===== config.mk =====
export PLATFORM = asap7
export DESIGN_NAME = instr_fetch_unit
export DESIGN_NICKNAME = d
export VERILOG_FILES = /design/src/rtl/instr_fetch_unit.sv
export SDC_FILE = /design/constraint.sdc
export NUM_CORES = 1
export LEC_CHECK = 0
export BUFFER_PORTS_ARGS = -buffer_cell BUFx2_ASAP7_75t_R
export CAP_MARGIN = 0
export CORE_MARGIN = 0.75
export CORE_UTILIZATION = 45
export CORNER = WC
export DETAILED_ROUTE_END_ITERATION = 7
export MAX_ROUTING_LAYER = M5
export PLACE_DENSITY_LB_ADDON = 0.15
export SYNTH_ARGS = -nofsm -noshare
export SYNTH_HDL_FRONTEND = slang
export SYNTH_SLANG_ARGS = --single-unit

===== constraint.sdc =====
# times in ps, capacitances in fF
create_clock -name clk -period 1090 [get_ports clk]
set_input_delay 163.5 -clock clk [delete_from_list [all_inputs] [get_ports clk]]
set_output_delay 163.5 -clock clk [all_outputs]
set_load 2 [all_outputs]

===== src/rtl/instr_fetch_unit.sv =====
// ============================================================================
// Module   : instr_fetch_unit
// Brief    : Program memory loader and in-order instruction fetch/issue FSM.
// Revision : 1.0 - initial release
// ============================================================================
`default_nettype none

module instr_fetch_unit (
    input  logic        clk,
    input  logic        rst_n,
    input  logic        le_pm,
    input  logic        load_wr,
    input  logic [27:0] load_instr,
    input  logic        exec_done,
    input  logic [4:0]  pc_next,
    output logic [27:0] instruction,
    output logic        instr_valid,
    output logic [4:0]  fetch_pc,
    output logic [5:0]  prog_len,
    output logic        load_full,
    output logic        halted
);

    localparam int       DEPTH     = 32;
    localparam logic [3:0] MAX_OPCODE = 4'd6;

    typedef enum logic [1:0] {
        S_LOAD  = 2'd0,
        S_FETCH = 2'd1,
        S_ISSUE = 2'd2,
        S_HALT  = 2'd3
    } state_t;

    state_t      r_state;
    logic [27:0] r_mem [DEPTH];
    logic [27:0] r_instruction;
    logic        r_instr_valid;
    logic [4:0]  r_fetch_pc;
    logic [4:0]  r_load_ptr;
    logic [5:0]  r_prog_len;
    logic        r_load_full;
    logic        r_halted;

    logic [27:0] w_rd_word;
    logic        w_past_end;
    logic        w_bad_op;
    logic        w_mem_we;

    assign w_rd_word  = r_mem[r_fetch_pc];
    assign w_past_end = ({1'b0, r_fetch_pc} >= r_prog_len);
    assign w_bad_op   = (w_rd_word[27:24] > MAX_OPCODE);
    // Writes are dropped once full so the pointer can never wrap onto entry 0.
    assign w_mem_we   = (r_state == S_LOAD) && le_pm && load_wr && !r_load_full;

    // Program memory is intentionally not reset.
    always_ff @(posedge clk) begin
        if (w_mem_we) begin
            r_mem[r_load_ptr] <= load_instr;
        end
    end

    always_ff @(posedge clk or negedge rst_n) begin
        if (!rst_n) begin
            r_state       <= S_LOAD;
            r_instruction <= 28'd0;
            r_instr_valid <= 1'b0;
            r_fetch_pc    <= 5'd0;
            r_load_ptr    <= 5'd0;
            r_prog_len    <= 6'd0;
            r_load_full   <= 1'b0;
            r_halted      <= 1'b0;
        end else if (le_pm && (r_state != S_LOAD)) begin
            // Load request pre-empts everything, including a same-cycle retire.
            r_state       <= S_LOAD;
            r_instr_valid <= 1'b0;
            r_load_ptr    <= 5'd0;
            r_prog_len    <= 6'd0;
            r_load_full   <= 1'b0;
            r_halted      <= 1'b0;
        end else begin
            case (r_state)
                S_LOAD: begin
                    if (le_pm) begin
                        if (w_mem_we) begin
                            r_load_ptr  <= r_load_ptr + 5'd1;
                            r_prog_len  <= r_prog_len + 6'd1;
                            r_load_full <= (r_prog_len == 6'(DEPTH - 1));
                        end
                    end else begin
                        r_fetch_pc <= 5'd0;
                        r_state    <= S_FETCH;
                    end
                end
                S_FETCH: begin
                    if (w_past_end || w_bad_op) begin
                        r_instr_valid <= 1'b0;
                        r_halted      <= 1'b1;
                        r_state       <= S_HALT;
                    end else begin
                        r_instruction <= w_rd_word;
                        r_instr_valid <= 1'b1;
                        r_state       <= S_ISSUE;
                    end
                end
                S_ISSUE: begin
                    if (exec_done) begin
                        r_instr_valid <= 1'b0;
                        r_fetch_pc    <= pc_next;
                        r_state       <= S_FETCH;
                    end
                end
                S_HALT: begin
                    r_instr_valid <= 1'b0;
                    r_halted      <= 1'b1;
                end
                default: begin
                    r_state <= S_LOAD;
                end
            endcase
        end
    end

    assign instruction = r_instruction;
    assign instr_valid = r_instr_valid;
    assign fetch_pc    = r_fetch_pc;
    assign prog_len    = r_prog_len;
    assign load_full   = r_load_full;
    assign halted      = r_halted;

endmodule

`default_nettype wire


# Word-level counts from Yosys, hierarchy flattened

Memories as Yosys holds them, arrays and structs flattened.
Cells that the tools add are included.

$add $sub $neg: 2
Multiply operators: 0
Div/mod/pow operators: 0
Order comparisons: 2
Equality and inequality tests: 9
Shifts and indexed selects: 0
Multiplexer cells: 29
Bitwise operators: 2
Reduce and logical (&&, ||, !) cells: 21

Operator list:

| cell                                                                     | count |
|---|---|
| 5-bit two-way mux                                                        | 6 |
| 6-bit two-way mux                                                        | 4 |
| 1-bit two-way mux                                                        | 12 |
| 5-bit case mux with 2 select lines                                       | 1 |
| 2-bit nonzero test                                                       | 5 |
| 3-bit AND reduction                                                      | 3 |
| 4-bit nonzero test                                                       | 2 |
| 6-bit by 1-bit adder with 6-bit output (second input constant)           | 1 |
| 6-bit by 5-bit == test with 1-bit output (second input constant)         | 1 |
| 5-bit by 6-bit >= comparator with 1-bit output                           | 1 |
| 2-bit two-way mux                                                        | 3 |
| 3-bit inequality test (second input constant)                            | 2 |
| 2-bit case mux with 3 select lines                                       | 1 |
| 5-bit by 1-bit adder with 5-bit output (second input constant)           | 1 |
| 2-bit == test (second input constant)                                    | 2 |
| 4-bit by 3-bit > comparator with 1-bit output (second input constant)    | 1 |
| 1-bit logical AND                                                        | 4 |
| 2-bit inequality test (second input constant)                            | 2 |
| 2-bit AND reduction                                                      | 2 |
| 4-bit AND reduction                                                      | 1 |
| 3-bit by 2-bit inequality test with 1-bit output (second input constant) | 1 |
| 1-bit case mux with 3 select lines                                       | 1 |
| 3-bit nonzero test                                                       | 1 |
| 2-bit by 1-bit == test with 1-bit output (second input constant)         | 1 |
| 5 further kinds                                                          | 6 |

Bits in registers: 49
Bits in latches: 0
RAM bits: 896
Memory bits (read-only): 0
Input bits: 38
Output and inout port bits: 42
Logic and storage cells: 74
Memories: 1

Memories:

| memory | words | width | read ports | clocked after memory_dff | wr ports | line | RTL |
|---|---|---|---|---|---|---|---|
| r_mem  | 32    | 28    | 1          | 0                        | 1        | 35   | `logic [27:0] r_mem [DEPTH];` |

# Longest topological paths before layout

Gate-level depths: netlist of the first run.

Word-level depth: 8
Depth in mapped cells: 12
Depth with buffers taken out: 8

# Worst setup path after synthesis of the first run

Ideal clock, no wire load.

Path kind: reg-to-reg
Start point: reg r_fetch_pc[2], in the netlist fetch_pc[2]
End point: reg r_instruction[10], in the netlist instruction[10]
Setup time: 34.1 ps
Data arrival time: 572.7 ps
Data required time: 1,055.9 ps
Slack: 483.2 ps
Cell stages (with the launch flop): 12
Buffers on the path: 3
Period minus slack after synthesis: 606.8 ps
Cell sequence: DFFASRHQNx1 INVx2 BUFx2 OA211x2 OA33x2 AND2x2 OR5x1 AO32x1 NOR2x1 BUFx3 BUFx6f OA21x2

Cells in the longest elaborated chain, start to end: 5
Elaborated cells between the ends (all ways): 6
Those cells by class: 2 x order compare; 1 x bitwise; 2 x reduce/logical; 1 x memory

Ends and longest elaborated chain:

| item                                          | line | RTL |
|---|---|---|
| start, declared                               | 38   | `logic [4:0] r_fetch_pc;` |
| start signal, assigned                        | 108  | `r_fetch_pc <= pc_next;` |
| memory read 32 x 28 bit                       | -    |  |
| 4-bit by 3-bit > comparator with 1-bit output | 51   | `assign w_bad_op = (w_rd_word[27:24] > MAX_OPCODE);` |
| 1-bit logical OR                              | 95   | `if (w_past_end \|\| w_bad_op) begin` |
| 1-bit NOT (no line)                           | -    |  |
| 3-bit AND reduction (no line)                 | -    |  |
| end signal, assigned                          | 100  | `r_instruction <= w_rd_word;` |
| end, declared                                 | 36   | `logic [27:0] r_instruction;` |

Parallel ways exist; a longest one is shown, timed or not.
A chain may end at the register's enable or synchronous reset.

# Final worst setup path of the first run

Ends and elaborated chain as after synthesis.

==> results of run 1 <==
==> registers in the layout (all words and copies together), names as in the netlist <==
register and count:
r_mem 896, r_load_ptr 5, prog_len 6, load_full 1, instr_valid 1, halted 1, fetch_pc 5, instruction 28
r_state 2
==> synthesized netlist by cell type (all sizes together) <==
master	number	share of area [%]
AND2	206	2.8
AND3	58	0.80
AND4	11	0.18
AO21	1104	15
AO22	2	0.041
AO32	2	0.037
AO33	19	0.44
AOI21	1	0.018
AOI22	2	0.046
BUF	477	5.6
DFFASRHQN	49	2.9
DFFHQN	896	41
INV	301	2.1
NAND2	334	4.6
NOR2	889	12
NOR3	2	0.050
OA21	134	2.2
OA211	292	5.4
OA33	4	0.092
OAI21	113	2.1
OR2	8	0.11
OR3	139	1.9
OR4	2	0.032
OR5	2	0.037
TIEHI	1	0.0069
XNOR2	2	0.050
==> metal layers <==
| layer | global-route usage (%) | share of wire, % |
|---|---|---|
| M4 | 3.00 | 9.3 |
| M3 | 24.0 | 47 |
| M7 | - | 0 |
| M6 | - | 0 |
| M5 | 1.47 | 1.6 |
| M2 | 30.4 | 42 |
==> worst register-to-register path, stage by stage, from the launching register on <==
cell and delay, ps:
DFFASRHQNx1 99, BUFx5 112, NOR2x1 114, AO33x2 96, OA211x2 50, OR4x1 69
AO32x2 129, NOR2x1 38, BUFx2 83, OA21x2 60
==> cell families (layout without fill, tap and decap cells) <==
group	count (synthesis)	in the layout
compound gates	1673	1673
simple gates	1651	1651
xor+xnor	2	2
buf+inv	778	558
other cells	1	49
flops	945	945
==> metrics by stage <==
stage	power (mW)	setup slack [ps]
3_5_place_dp	1.29	225
3_3_place_gp	1.29	229
2_1_floorplan	1.23	483
5_1_grt	1.96	183
6_report	1.92	204
4_1_cts	1.92	217
==> power by group <==
part	switching [mW]	total [mW]	internal (mW)
Sequential	0.0324	0.923	0.888
Combinational	0.163	0.342	0.174
Clock	0.291	0.652	0.360
Total	0.486	1.92	1.42
==> worst paths after layout <==
check,startpoint,to,slack (ps),cells past startpoint
max,fetch_pc[2],instruction[10],204,9
min,rst_n,instruction[10],42,1
max reg2reg,fetch_pc[2],instruction[10],204,9
min reg2reg,instruction[27],instruction[27],93,1
max in group asynchronous,rst_n,prog_len[4],849,2
min in group clk,exec_done,r_state[1],60,3
==> cell type report <==
cell class,instances,share of cell area [%]
inverters,301,2.05
tie cells,49,0.329
multi-input cells,3326,47.1
repair buffers,157,2.16
clock inverters,10,0.134
clock buffers,90,3.64
well taps,346,1.55
flip-flops and latches,945,43.0
==> placed cells by master (no fill, tap or decap), drive strengths merged <==
master	count
OR3	139
DFFHQN	896
AO33	19
AO21	1104
NOR2	889
XNOR2	2
OA21	134
DFFASRHQN	49
AND3	58
AND4	11
OAI21	113
OR4	2
NOR3	2
TIEHI	49
OA211	292
INV	311
AO22	2
AND2	206
OR2	8
AOI22	2
AO32	2
OA33	4
OR5	2
BUF	247
NAND2	334
AOI21	1
==> key figures, run 1 <==
Run status
  • Status: finished, final reports clean

Route
  • DR WL M4: 1.47 mm
  • Via count of the routed design: 42.4k
  • Residual DRC: 0
  • Vias per cell: 8.11
  • M2 wire length: 6.70 mm
  • Routed WL per cell: 3.02 um
  • M3 Wirelength: 7.35 mm
  • ANT nets after route: 0
  • DR iter-0 viols: 1,034
  • Pre-Repair DR Iteration Count: 4
  • DRT Wirelength: 15.8 mm

Synthesis
  • Simple-gate share of the synthesized area: 22.8%
  • Synthesized instance count: 5,050
  • Post-synthesis compound-gate area fraction: 25.4%
  • Adder-Cell Fraction of Synth Area: 0%
  • Largest family of logic cells by synthesized area: compound AO/OA/AOI/OAI gates
  • Yosys cell types: 30
  • YS warnings: 1
  • Yosys reg bits: 945
  • Synthesized area per cell: 0.126 um2
  • Seq/Total Area, Yosys: 44.0%
  • Mapped Area: 636 um2
  • XOR/XNOR Fraction of Synth Area: 0.0504%

Timing
  • Hold Violations, Final: 0
  • Fmax: 1.13 GHz
  • Period utilisation layout: 81.3%
  • Clock skew: 21.0 ps
  • Minimum clock period: 886 ps
  • Hold slack: 41.6 ps
  • Relative slew slack: 7.28%
  • TNS Setup: 0 ps
  • Worst-margin pin slew: 297 ps
  • Final number of setup-violating endpoints: 0
  • RSZ-0062 raised after global routing: false
  • Final Slew Violations: 0

Floorplanning
  • Row cnt: 138
  • Starting Density: 45.5%
  • Die Wd: 39.1 um
  • Die Area: 1530 um2
  • Core box area: 1400 um2
  • Io pins: 80
  • Die Ht: 39.1 um

Finish
  • Nets: 4,872
  • Footprint of the multi-input gates: 307 um2
  • FF/Latch Area: 280 um2
  • Cell area after layout: 651 um2
  • Fill cells: 7,070
  • Share of cells above drive strength 1: 19.0%
  • Finished Core Util: 46.6%
  • Antenna diodes: 0
  • Non-filler cells, final: 5,224
  • Area grow syn2layout: 2.38%

Clocking
  • Clk root buf: BUFx8
  • H-tree levels: 2
  • Post-CTS sizing: 0
  • # hold bufs at CTS: 0
  • Number of setup buffers added after CTS: 0
  • Worst skew pair latency: 159 ps
  • Clock tree buffer depth: 3
  • CTS tree: done
  • Reg clk slew, reported paths: 25 ps
  • Num CTS Buffers: 54
  • Clock sink total: 945

Job
  • Max-Cap Viols: 0

Power and ir drop
  • VDD IR max: 1810 uV
  • Leak: 8400 nW
  • Pwr/cell area: 2940 nW/um2

Critical path
  • CP most frequent cell: NOR2x1
  • Crit path launch type: flop
  • WP buf/inv: 2
  • Max incr delay on CP: 129 ps
  • Crit-path cells: BUFx5 > NOR2x1 > AO33x2 > OA211x2 > OR4x1 > AO32x2 > NOR2x1 > BUFx2 > OA21x2
  • CP Max Fanout: 61
  • Crit. End Element: flop
  • Critical path type: reg2reg
  • Critical path data arrival time: 1005 ps
  • Critical Path RT: 1209 ps
  • CP delay by family, top: compound AO/OA/AOI/OAI gates
  • CP max-delay cell: AO32x2

Global routing
  • Largest net degree at the start of global routing: 98
  • Total Routing Usage GR: 15.7%
  • Total congestion overflow: 0
  • Vias in the first global route: 36.0k
  • First-pass GRT wire length: 22.7 mm

Placed design
  • Gpl congestion: 0.601
  • Cells after DPL: 5,124
  • Placed inst area: 626 um2
  • I/O Buffers: 79
  • Post-DP HPWL: 8.75 mm

Min path
  • HP Class: in2async
Note: power is estimated with default switching activity, not from simulation.
==> run 2, diff against run 1 <==
Clock period 1090 ps to 710 ps, I/O delays scaled along.
==> run 2 against run 1 <==
Compared with the run above:
- wire length rose by 0.32%
- die area stayed put
- clock power up 48%
- clock-buffer cell count is 2 lower
- worst hold slack got worse by 28 ps
- critical endpoint is now instruction[17]
- first-iteration DRC count up 3.7%
==> key figures, run 2 (synthesized netlist as in run 1, its figures left out) <==
Timing
  • Final number of setup-violating endpoints: 0 (unchanged)
  • Final Slew Violations: 0 (unchanged)
  • Hold slack: 13.3 ps (-28.3 ps)
  • RSZ-0062 raised after global routing: false
  • Relative slew slack: 14.9% (+7.6 points)
  • Hold Violations, Final: 0 (unchanged)
  • Clock skew: 23.3 ps (+2.27 ps)
  • Minimum clock period: 704 ps (-182 ps)
  • Worst-margin pin slew: 272 ps (-24.5 ps)
  • Period utilisation layout: 99.2% (+18 points)
  • TNS Setup: 0 ps (unchanged)
  • Fmax: 1.42 GHz (+26%)

Route
  • Via count of the routed design: 42.8k (+1.1%)
  • Residual DRC: 0 (unchanged)
  • Pre-Repair DR Iteration Count: 4 (unchanged)
  • Routed WL per cell: 2.98 um (-1.2%)
  • ANT nets after route: 0 (unchanged)
  • DRT Wirelength: 15.8 mm (+0.32%)
  • Vias per cell: 8.07 (-0.47%)
  • DR iter-0 viols: 1,072 (+3.7%)

Floorplanning
  • Die Ht: 39.1 um (unchanged)
  • Die Area: 1530 um2 (unchanged)
  • Row cnt: 138 (unchanged)
  • Io pins: 80 (unchanged)
  • Core box area: 1400 um2 (unchanged)
  • Die Wd: 39.1 um (unchanged)
  • Starting Density: 45.5% (unchanged)

Power and ir drop
  • Combinational share of power: 18.2% (+0.4 points)
  • Pwr/cell area: 4430 nW/um2 (+50%)
  • Leak: 8620 nW (+2.5%)
  • P_int: 2.15 mW (+51%)
  • Seq pwr share: 48.6% (+0.4 points)
  • VDD IR max: 2540 uV (+40%)
  • Switch share: 25.8% (+0.41 points)
  • Clock power frac: 33.2% (-0.8 points)
  • Net Sw Power: 0.751 mW (+54%)

Run status
  • Status: finished, final reports clean

Placed design
  • I/O Buffers: 79 (unchanged)
  • Cells after DPL: 5,197 (+1.4%)
  • Post-DP HPWL: 9.70 mm (+11%)
  • Gpl congestion: 0.618 (+2.9%)

Critical path
  • Crit. End Element: flop
  • Critical Path RT: 847 ps (-362 ps)
  • Critical path type: reg2reg
  • Critical path data arrival time: 840 ps (-165 ps)
  • CP Max Fanout: 28 (-54%)
  • Crit path launch type: flop

Global routing
  • First-pass GRT wire length: 22.7 mm (+0.29%)
  • Largest net degree at the start of global routing: 99 (+1.0%)
  • Total Routing Usage GR: 15.7% (about the same)
  • Vias in the first global route: 36.1k (+0.10%)
  • Total congestion overflow: 0 (unchanged)

Clocking
  • Reg clk slew, reported paths: 25 ps (about the same)
  • Clock sink total: 945 (unchanged)
  • H-tree levels: 2 (unchanged)
  • Num CTS Buffers: 54 (unchanged)
  • Clock tree buffer depth: 3 (unchanged)
  • Worst skew pair latency: 163 ps (+4 ps)
  • CTS tree: done
  • Clk root buf: BUFx8

Finish
  • Share of cells above drive strength 1: 20.4% (+1.4 points)
  • Flip-flop count of the largest register after layout: 896 (unchanged)
  • Antenna diodes: 0 (unchanged)
  • Top register by number of flip-flops: r_mem
  • Commonest non-fill, non-tap cells in the layout: 1,104 x AO21x1, 896 x DFFHQNx1, 889 x NOR2x1, 334 x NAND2x1, 295 x INVx1
  • Commonest non-fill, non-tap cell in the layout: AO21x1
  • Non-filler cells, final: 5,307 (+1.6%)
  • Area grow syn2layout: 3.50%
  • Nets: 4,954 (+1.7%)

Job
  • Max-Cap Viols: 0 (unchanged)

Min path
  • HP Class: in2async
-- run 2: worst paths after layout --
check | start | end | slack, ps | depth (start not counted)
worst max-delay path | fetch_pc[2] | instruction[17] | 6 | 9
worst min-delay path | rst_n | instruction[6] | 13 | 3
worst max register to register | fetch_pc[2] | instruction[17] | 6 | 9
worst min register to register | instruction[27] | instruction[27] | 90 | 1
max in group asynchronous | rst_n | instruction[16] | 616 | 3
min in group clk | pc_next[3] | fetch_pc[3] | 23 | 4
-- run 2: critical path: stages (launching register included) --
cell	delay, ps
DFFASRHQNx1	104
BUFx6f	56
NOR2x1	70
AO33x2	83
OA211x2	49
OR4x1	69
AO32x2	69
BUFx2	66
OR3x1	59
OA21x2	28
-- run 2: final cells by class --
| cell class | instances | area (um2) |
|---|---|---|
| inverters | 301 | 13.4 |
| multi-input cells | 3326 | 307 |
| tie cells | 49 | 2.14 |
| repair buffers | 239 | 21.9 |
| fillers | 7075 | 740 |
| well taps | 346 | 10.1 |
| flip-flops and latches | 945 | 280 |
| clock inverters | 13 | 1.62 |
| clock buffers | 88 | 22.2 |
-- run 2: timing repair --
item                                    4_1_cts  5_1_grt
hold buffers                                  8        0
gates resized for setup                       0        3
setup buffers                                 0        1
endpoints found under the setup margin        0       25
endpoints found under the hold margin        20        0
-- run 2: layer usage --
| metal | track usage (%) | wire length, um | vias to the layer above |
|---|---|---|---|
| M7 | - | 0 | - |
| M6 | - | 0 | 0 |
| M5 | 1.53 | 244 | 0 |
| M4 | 2.83 | 1430 | 149 |
| M3 | 23.2 | 7250 | 2062 |
| M2 | 31.4 | 6900 | 24252 |
| M1 | - | - | 16370 |
-- run 2: stage by stage --
stage | utilization, % | setup slack [ps] | area [um2] | total power, mW
after floorplan | - | 103 | 638 | 1.89
after global placement | 45.3 | 26.4 | 633 | 1.98
after detailed placement | 45.3 | 24.5 | 633 | 1.98
after CTS | 47.0 | 2.74 | 658 | 2.92
after global routing | 47.1 | 4.66 | 658 | 2.99
final | 47.1 | 6.00 | 658 | 2.91
-- run 2: power groups by stage --
stage	sequential, mW	combinational (mW)	clock (mW)
after floorplan	1.45	0.435	0
after global placement	1.46	0.527	0
after detailed placement	1.46	0.527	0
after CTS	1.42	0.529	0.975
after global routing	1.42	0.555	1.01
final	1.41	0.531	0.967
==> run 3, diff against run 2 <==
Settings changed: TNS_END_PERCENT set to 20.
Clock period 710 ps to 730 ps, I/O delays scaled along.
==> run 3 against run 2 <==
Compared with the run above:
- critical path depth is 1 higher
- wire length is 0.85% higher
- final area decreased by 0.41%
==> key figures, run 3 (synthesized netlist as in run 1, its figures left out) <==
Critical path
  • Crit-path cells: BUFx6f > NAND2x1 > OA211x2 > OR3x1 > AO33x2 > OR3x1 > AO32x2 > BUFx5 > OR3x1 > OA21x2
  • WP buf/inv: 2 (unchanged)
  • Worst r2r dst: instruction[4]
  • Crit path launch type: flop
  • CP most frequent cell: OR3x1
  • CP max-delay cell: DFFASRHQNx1
  • CP delay by family, top: compound AO/OA/AOI/OAI gates
  • Crit. End Element: flop
  • Reg2reg start: fetch_pc[1]
  • FF-to-FF setup slack: 18 ps (+12 ps)
  • Critical path type: reg2reg
  • CP Max Fanout: 30 (+7.1%)
  • Critical Path RT: 864 ps (+18 ps)
  • Max incr delay on CP: 133 ps (+29 ps)
  • Critical path data arrival time: 847 ps (+6 ps)
  • Worst R2R Path Depth: 10 (+1)

Finish
  • Top register by number of flip-flops: r_mem
  • Area grow syn2layout: 3.07%
  • Fill cells: 7,137 (+0.88%)
  • Flip-flop count of the largest register after layout: 896 (unchanged)
  • Commonest non-fill, non-tap cells in the layout: 1,104 x AO21x1, 896 x DFFHQNx1, 889 x NOR2x1, 334 x NAND2x1, 296 x INVx1
  • Share of cells above drive strength 1: 20.0% (-0.41 points)
  • Commonest non-fill, non-tap cell in the layout: AO21x1
  • Antenna diodes: 0 (unchanged)
  • Non-filler cells, final: 5,283 (-0.45%)
  • Cell area after layout: 655 um2 (-0.41%)
  • Finished Core Util: 46.9% (-0.19 points)
  • Nets: 4,934 (-0.40%)

Global routing
  • Total Routing Usage GR: 15.9% (+0.21 points)
  • Largest net degree at the start of global routing: 89 (-10%)
  • Total congestion overflow: 0 (unchanged)
  • First-pass GRT wire length: 22.9 mm (+0.99%)
  • Vias in the first global route: 36.6k (+1.6%)

Floorplanning
  • Row cnt: 138 (unchanged)
  • Die Ht: 39.1 um (unchanged)
  • Core box area: 1400 um2 (unchanged)
  • Die Wd: 39.1 um (unchanged)
  • Starting Density: 45.5% (unchanged)
  • Die Area: 1530 um2 (unchanged)
  • Io pins: 80 (unchanged)

Power and ir drop
  • Leak: 8550 nW (-0.71%)
  • Clock power frac: 32.8% (-0.4 points)
  • Combinational share of power: 18.3% (about the same)
  • P_int: 2.08 mW (-3.4%)
  • Net Sw Power: 0.727 mW (-3.3%)
  • Switch share: 25.8% (about the same)
  • Pwr/cell area: 4300 nW/um2 (-2.9%)
  • VDD IR max: 2850 uV (+12%)
  • Seq pwr share: 48.9% (+0.3 points)

Route
  • Via count of the routed design: 42.8k (-0.16%)
  • Routed WL per cell: 3.02 um (+1.3%)
  • ANT nets after route: 0 (unchanged)
  • Pre-Repair DR Iteration Count: 4 (unchanged)
  • Vias per cell: 8.09 (+0.29%)
  • Residual DRC: 0 (unchanged)
  • DRT Wirelength: 16.0 mm (+0.85%)
  • DR iter-0 viols: 1,010 (-5.8%)

Clocking
  • Clk root buf: BUFx8
  • Num CTS Buffers: 54 (unchanged)
  • Clock tree buffer depth: 3 (unchanged)
  • Reg clk slew, reported paths: 25 ps (about the same)
  • Number of setup buffers added after CTS: 0 (unchanged)
  • # hold bufs at CTS: 9 (+1)
  • Worst skew pair latency: 163 ps (about the same)
  • Clock sink total: 945 (unchanged)
  • H-tree levels: 2 (unchanged)
  • Post-CTS sizing: 0 (unchanged)
  • CTS tree: done

Min path
  • HP Class: in2async

Timing
  • TNS Setup: 0 ps (unchanged)
  • Relative slew slack: 1.69% (-13 points)
  • RSZ-0062 raised after global routing: false
  • Hold slack: 12.8 ps (-0.576 ps)
  • Final Slew Violations: 0 (unchanged)
  • Fmax: 1.40 GHz (-1.2%)
  • Worst-margin pin slew: 315 ps (+42.4 ps)
  • Clock skew: 24.8 ps (+1.54 ps)
  • Minimum clock period: 712 ps (+8.22 ps)
  • Period utilisation layout: 97.6% (-1.6 points)
  • Hold Violations, Final: 0 (unchanged)
  • Final number of setup-violating endpoints: 0 (unchanged)

Placed design
  • Gpl congestion: 0.629 (+1.7%)
  • Placed inst area: 632 um2 (-0.27%)
  • Cells after DPL: 5,177 (-0.38%)
  • Post-DP HPWL: 9.57 mm (-1.3%)
  • I/O Buffers: 79 (unchanged)

Job
  • Max-Cap Viols: 0 (unchanged)

Run status
  • Status: finished, final reports clean
run 3: changes by cell type in the layout (fill, tap and decap cells not counted):
cell,change
BUFx3,+7
BUFx2,-19
BUFx24,+1
INVx2,-1
CKINVDCx10,+1
BUFx5,-1
BUFx10,-5
BUFx4f,-3
INVx1,+1
CKINVDCx11,-2
INVx5,+1
BUFx6f,-4
run 3: stage by stage:
step / worst slack (ps) / power (mW)
6_report: 17.8 / 2.82
5_1_grt: 12.1 / 2.89
4_1_cts: 30.7 / 2.82
3_5_place_dp: 50.6 / 1.93
3_3_place_gp: 54.3 / 1.93
2_1_floorplan: 123 / 1.83
run 3: worst register-to-register path, delay by kind of cell (launching register included):
kind	cells	stage delay, ps
compound gates	4	209
buf+inv	2	132
flops	1	133
simple gates	4	211
run 3: power by group through the flow:
stage	Clock (mW)	Sequential (mW)	Combinational (mW)
floorplan	0	1.41	0.423
global placement	0	1.42	0.511
detailed placement	0	1.42	0.512
CTS	0.931	1.38	0.515
global route	0.967	1.38	0.539
finish	0.924	1.38	0.515
run 3: cell type report:
type	count	area (um2)	area share [%]
well taps	346	10.1	1.54
multi-input cells	3326	307	46.8
clock inverters	13	1.33	0.202
clock buffers	84	21.6	3.30
flip-flops and latches	945	280	42.7
repair buffers	219	20.1	3.06
tie cells	49	2.14	0.327
inverters	301	13.4	2.04
run 3: worst max-delay path by stage:
stage,endpoint,cells after the start,from
2_1_floorplan,instruction[10],11,fetch_pc[2]
5_1_grt,instruction[14],10,fetch_pc[1]
4_1_cts,instruction[4],10,fetch_pc[1]
3_3_place_gp,instruction[13],10,fetch_pc[1]
3_5_place_dp,instruction[7],10,fetch_pc[1]
6_report,instruction[4],10,fetch_pc[1]
run 3: metal layers:
layer / track usage, % / up-vias / wire, um
M5: 1.47 / 0 / 238
M4: 3.24 / 164 / 1580
M2: 31.2 / 24177 / 6850
M6: - / 0 / 0
M3: 23.8 / 2097 / 7290
M7: - / - / 0
M1: - / 16326 / -
